$ cat src/rtl/ahfp_div.sv
// Multi-cycle IEEE-754 single-precision divider: radix-2 restoring mantissa divide,
// round-to-nearest-even, flush-to-zero, start/done handshake with clk_en stall.
module ahfp_div (
    input  logic        clk,
    input  logic        reset,
    input  logic        clk_en,
    input  logic        start,
    input  logic [31:0] dataa,
    input  logic [31:0] datab,
    output logic [31:0] result,
    output logic        done
);

    localparam int unsigned BIAS = 127;
    localparam int unsigned ITER = 26;
    localparam int unsigned QW   = 26;
    localparam int unsigned MW   = 24;
    localparam int unsigned EW   = 10;
    localparam int unsigned CW   = 5;

    localparam logic [1:0] S_IDLE  = 2'd0;
    localparam logic [1:0] S_DIV   = 2'd1;
    localparam logic [1:0] S_ROUND = 2'd2;

    logic [1:0]          r_state, w_state_nxt;
    logic [CW-1:0]       r_cnt, w_cnt_nxt;
    logic [QW-1:0]       r_q, w_q_nxt;
    logic [QW-1:0]       r_rem, w_rem_nxt;
    logic [MW-1:0]       r_mb, w_mb_nxt;
    logic signed [EW-1:0] r_exp, w_exp_nxt;
    logic                r_sign, w_sign_nxt;
    logic                r_special, w_special_nxt;
    logic [31:0]         r_spec_res, w_spec_res_nxt;
    logic [31:0]         r_result, w_result_nxt;
    logic                r_done, w_done_nxt;

    // Operand classification; exponent-0 inputs count as signed zero
    logic w_a_zero, w_a_inf, w_a_nan, w_b_zero, w_b_inf, w_b_nan;
    logic w_sign_in, w_nan, w_inf, w_zero, w_spec_hit;
    logic [31:0] w_spec_val;
    logic signed [EW-1:0] w_exp0;

    assign w_a_zero  = (dataa[30:23] == 8'h00);
    assign w_a_inf   = (dataa[30:23] == 8'hFF) && (dataa[22:0] == 23'h0);
    assign w_a_nan   = (dataa[30:23] == 8'hFF) && (dataa[22:0] != 23'h0);
    assign w_b_zero  = (datab[30:23] == 8'h00);
    assign w_b_inf   = (datab[30:23] == 8'hFF) && (datab[22:0] == 23'h0);
    assign w_b_nan   = (datab[30:23] == 8'hFF) && (datab[22:0] != 23'h0);
    assign w_sign_in = dataa[31] ^ datab[31];

    assign w_nan      = w_a_nan | w_b_nan | (w_a_zero & w_b_zero) | (w_a_inf & w_b_inf);
    assign w_inf      = w_a_inf | w_b_zero;
    assign w_zero     = w_a_zero | w_b_inf;
    assign w_spec_hit = w_nan | w_inf | w_zero;
    assign w_spec_val = w_nan ? 32'h7FC0_0000 :
                        w_inf ? {w_sign_in, 8'hFF, 23'h0} :
                                {w_sign_in, 31'h0};

    assign w_exp0 = signed'({2'b00, dataa[30:23]}) - signed'({2'b00, datab[30:23]})
                  + signed'(EW'(BIAS));

    // One restoring-division step
    logic          w_ge;
    logic [QW-1:0] w_diff, w_rem_step;

    assign w_ge       = (r_rem >= {2'b00, r_mb});
    assign w_diff     = r_rem - {2'b00, r_mb};
    assign w_rem_step = w_ge ? {w_diff[QW-2:0], 1'b0} : {r_rem[QW-2:0], 1'b0};

    // Normalise and round the finished quotient
    logic [22:0]          w_mant;
    logic                 w_guard, w_sticky, w_inc;
    logic [23:0]          w_mant_inc;
    logic signed [EW-1:0] w_e_norm, w_e_fin;
    logic [31:0]          w_rounded;

    always_comb begin
        w_mant   = r_q[23:1];
        w_guard  = r_q[0];
        w_sticky = |r_rem;
        w_e_norm = r_exp - 10'sd1;
        if (r_q[QW-1]) begin
            w_mant   = r_q[24:2];
            w_guard  = r_q[1];
            w_sticky = r_q[0] | (|r_rem);
            w_e_norm = r_exp;
        end
    end

    assign w_inc      = w_guard & (w_sticky | w_mant[0]);
    assign w_mant_inc = {1'b0, w_mant} + 24'(w_inc);
    assign w_e_fin    = w_e_norm + signed'({9'd0, w_mant_inc[23]});

    always_comb begin
        w_rounded = {r_sign, w_e_fin[7:0], w_mant_inc[22:0]};
        if (w_e_fin >= 10'sd255) begin
            w_rounded = {r_sign, 8'hFF, 23'h0};
        end else if (w_e_fin <= 10'sd0) begin
            w_rounded = {r_sign, 31'h0};
        end
    end

    // Next-state and datapath update
    always_comb begin
        w_state_nxt    = r_state;
        w_cnt_nxt      = r_cnt;
        w_q_nxt        = r_q;
        w_rem_nxt      = r_rem;
        w_mb_nxt       = r_mb;
        w_exp_nxt      = r_exp;
        w_sign_nxt     = r_sign;
        w_special_nxt  = r_special;
        w_spec_res_nxt = r_spec_res;
        w_result_nxt   = r_result;
        w_done_nxt     = 1'b0;
        case (r_state)
            S_IDLE: begin
                if (start) begin
                    w_special_nxt  = w_spec_hit;
                    w_spec_res_nxt = w_spec_val;
                    w_sign_nxt     = w_sign_in;
                    w_exp_nxt      = w_exp0;
                    w_mb_nxt       = {1'b1, datab[22:0]};
                    w_rem_nxt      = {2'b00, 1'b1, dataa[22:0]};
                    w_q_nxt        = '0;
                    w_cnt_nxt      = '0;
                    w_state_nxt    = w_spec_hit ? S_ROUND : S_DIV;
                end
            end
            S_DIV: begin
                w_q_nxt   = {r_q[QW-2:0], w_ge};
                w_rem_nxt = w_rem_step;
                w_cnt_nxt = r_cnt + CW'(1);
                if (r_cnt == CW'(ITER - 1)) begin
                    w_state_nxt = S_ROUND;
                end
            end
            S_ROUND: begin
                w_result_nxt = r_special ? r_spec_res : w_rounded;
                w_done_nxt   = 1'b1;
                w_state_nxt  = S_IDLE;
            end
            default: begin
                w_state_nxt = S_IDLE;
            end
        endcase
    end

    // State register; clk_en low freezes everything including done
    always_ff @(posedge clk or negedge reset) begin
        if (!reset) begin
            r_state    <= S_IDLE;
            r_cnt      <= '0;
            r_q        <= '0;
            r_rem      <= '0;
            r_mb       <= '0;
            r_exp      <= '0;
            r_sign     <= 1'b0;
            r_special  <= 1'b0;
            r_spec_res <= '0;
            r_result   <= '0;
            r_done     <= 1'b0;
        end else if (clk_en) begin
            r_state    <= w_state_nxt;
            r_cnt      <= w_cnt_nxt;
            r_q        <= w_q_nxt;
            r_rem      <= w_rem_nxt;
            r_mb       <= w_mb_nxt;
            r_exp      <= w_exp_nxt;
            r_sign     <= w_sign_nxt;
            r_special  <= w_special_nxt;
            r_spec_res <= w_spec_res_nxt;
            r_result   <= w_result_nxt;
            r_done     <= w_done_nxt;
        end
    end

    assign result = r_result;
    assign done   = r_done;

endmodule

$ cat config.mk
export PLATFORM = asap7
export DESIGN_NAME = ahfp_div
export DESIGN_NICKNAME = d
export VERILOG_FILES = /design/src/rtl/ahfp_div.sv
export SDC_FILE = /design/constraint.sdc
export NUM_CORES = 1
export LEC_CHECK = 0
export ABC_AREA = 0
export BUFFER_PORTS_ARGS = -buffer_cell BUFx2_ASAP7_75t_R
export CAP_MARGIN = 20
export CORE_ASPECT_RATIO = 0.7
export CORE_MARGIN = 1.5
export CORE_UTILIZATION = 60
export CORNER = BC
export DETAILED_ROUTE_END_ITERATION = 10
export GPL_TIMING_DRIVEN = 0
export PLACE_DENSITY = 0.82
export REMOVE_ABC_BUFFERS = 1
export SETUP_SLACK_MARGIN = 50.0
export SYNTH_ARGS = -nofsm -noshare
export SYNTH_HDL_FRONTEND = slang
export SYNTH_SLANG_ARGS = --single-unit
$ cat constraint.sdc
# times in ps, capacitances in fF
create_clock -name clk -period 570 [get_ports clk]
set_input_delay 57 -clock clk [delete_from_list [all_inputs] [get_ports clk]]
set_output_delay 57 -clock clk [all_outputs]
set_load 2 [all_outputs]
==> impl_metrics.env <==
export IMPL_port_buffer_count=100
export IMPL_start_util=0.608
export IMPL_worstPathArrival_ps=526
export IMPL_wl_microns=3000
export IMPL_cts_made_buffers=17
export IMPL_m2Wirelength_microns=1100
export IMPL_end_kind="register"
export IMPL_core_area_sq_um=232
export IMPL_cts_max_path_buffers=2
export IMPL_syn2layout_area_growth_pct=13.5
export IMPL_viasPerCell=7.89
export IMPL_cts_root_buffer="BUFx4"
export IMPL_final_cell_mix="DFFASRHQNx1, TIEHIx1, INVx1"
export IMPL_synth_area_sq_um=141
export IMPL_post_drt_wl_per_cell_microns=2.25
export IMPL_die_area_sq_um=338
export IMPL_drc_errors=0
export IMPL_first_global_vias=9394
export IMPL_dp_cells=1299
export IMPL_path_max_fanout=27
export IMPL_maxCapViolations=0
export IMPL_synth_cell_types=46
export IMPL_ys_seq_area_frac=0.351
export IMPL_dr_pass1_iters=4
export IMPL_cts_setup_buffers=0
export IMPL_start_kind="register"
export IMPL_rsz0062_at_grt="no"
export IMPL_slew_headroom=0.345
export IMPL_hold_viol=0
export IMPL_grt_max_degree=61
export IMPL_hp_class="input pin to register"
export IMPL_cts_tree="built"
export IMPL_clock_sinks=131
export IMPL_design_area_sq_um=160
export IMPL_clk_pin_slew_ps=12
export IMPL_cts_resized=0
export IMPL_max_clock_freq_mhz=2080
export IMPL_cellLeakagePower_nw=87.5
export IMPL_clock_skew_ps=4.38
export IMPL_grt_pass1_wl_microns=4720
export IMPL_nNetsFinal=1303
export IMPL_seq_area_sq_um=49.7
export IMPL_multi_input_area_sq_um=81.5
export IMPL_grt_usage=0.107
export IMPL_fillCellCount=1197
export IMPL_place_area_sq_um=155
export IMPL_postRouteAntennaNets=0
export IMPL_setup_violations=0
export IMPL_antenna_cells=0
export IMPL_gp_congestion=0.596
export IMPL_gr_total_overflow=0
export IMPL_period_needed_ps=482
export IMPL_cp_data_required_time_ps=615
export IMPL_core_rowCount=47
export IMPL_setup_tns_ps=0
export IMPL_ys_seq_elements=131
export IMPL_ir_drop_uv=5760
export IMPL_synth_flop_cell="DFFASRHQNx1"
export IMPL_htreeDepth=4
export IMPL_synth_area_per_cell_sq_um=0.139
export IMPL_hpwl_microns=2270
export IMPL_final_cells=1334
export IMPL_dr_first_iter_drc_count=330
export IMPL_critPathKind="register to register"
export IMPL_die_width_microns=21.3
export IMPL_powerDensity_nw_per_um2=19100
export IMPL_fin_crit_sh=0.845
export IMPL_ys_async_sr_fraction=1.00
export IMPL_syn_inst=1020
export IMPL_drive_gt1_frac=0.324
export IMPL_worst_slew_pin_slew_ps=210
export IMPL_status="completed"
export IMPL_slew_viol_final=0
export IMPL_m4_length_microns=453
export IMPL_ctsHoldBuffers=0
export IMPL_dr_wl_m3_microns=1350
export IMPL_io_pins=101
export IMPL_ys_warn_count=1
export IMPL_die_h_microns=15.8
export IMPL_num_vias=10525
export IMPL_clock_latency_ps=63
==> routing by layer <==
layer  up-vias  global-route usage  share of wire
M7           -                   0              0
M2        5778               0.269           0.37
M3         815               0.197           0.45
M6           0                   0              0
M4          93              0.0375           0.15
M5           2              0.0234          0.032
M1        3837                   -              -
==> cell usage after synthesis (all sizes together), types with 12 or more instances <==
master	instances	share of area
AO22	17	0.016
OAI22	41	0.042
OR4	16	0.012
MAJ	12	0.011
AND2	68	0.043
XNOR2	79	0.090
NOR2	35	0.022
INV	121	0.038
XOR2	16	0.018
AOI211	13	0.016
AND3	48	0.031
OA21	39	0.028
BUF	54	0.034
AO221	23	0.024
OA211	15	0.012
AO21	97	0.060
OR2	13	0.0083
OR3	39	0.024
NAND2	43	0.027
AND4	26	0.019
AOI21	15	0.012
DFFASRHQN	131	0.35
==> power by group <==
part	internal, W	total [W]	switching, W
logic	0.00104	0.00185	0.000814
clock network	0.000242	0.000388	0.000146
registers	0.000574	0.000828	0.000254
total	0.00185	0.00307	0.00121
==> logic make-up (layout without fill, tap and decap cells) <==
kind of cell,count (synthesis),after routing,synth area share
and+or+nand+nor,310,310,0.206
AOI/OAI and AO/OA,288,288,0.240
buffers and inverters,175,265,0.0720
DFF,131,131,0.351
xor gates and xnor gates,95,95,0.108
adders and majority gates,20,20,0.0227
other,1,131,0.000309
==> final timing paths <==
kind                       startpoint  cells past startpoint  slack, ps              to
min in group asynchronous       reset                      2         13        r_mb[17]
setup reg to reg              r_q[25]                     11         88       result[1]
setup / recovery              r_q[25]                     11         88       result[1]
hold reg to reg            result[21]                      1         39      result[21]
hold / removal              datab[16]                      2          7        r_mb[16]
max in group asynchronous       reset                      3        478  r_spec_res[31]
==> worst max-delay path: stages (launching register included) <==
cell and delay (ps):
DFFASRHQNx1 71, BUFx12 38, INVx6 15, OA211x2 28, AND3x1 23, AND4x2 34
AND4x1 47, AND2x2 22, XNOR2x2 26, AND3x2 14, OR4x1 88, OAI22x1 28
==> cell type report <==
cell class	instances	share of cell area
flip-flops and latches	131	0.309
repair buffers	112	0.0632
inverters	121	0.0334
well taps	94	0.0171
clock buffers	26	0.0306
tie cells	131	0.0357
multi-input cells	713	0.508
clock inverters	6	0.00291
==> per-stage QoR <==
stage,utilization,worst slack [ps],hold WS (ps),power [W]
2_1_floorplan,-,79.6,37.3,0.00242
3_3_place_gp,0.655,18.8,38.3,0.00264
3_5_place_dp,0.665,98.2,38.5,0.00267
4_1_cts,0.689,94.7,1.96,0.00306
5_1_grt,0.691,76.5,4.53,0.00317
6_report,0.691,88.4,7.31,0.00307
==> flip-flops by register name (all words and copies together), names as in the netlist <==
register and count:
r_sign 1, r_state 2, r_special 1, r_spec_res 3, r_cnt 5, r_q 26, r_exp 10, result 32
r_mb 24, done 1, r_rem 26
Power figures use the tool's default switching activity.
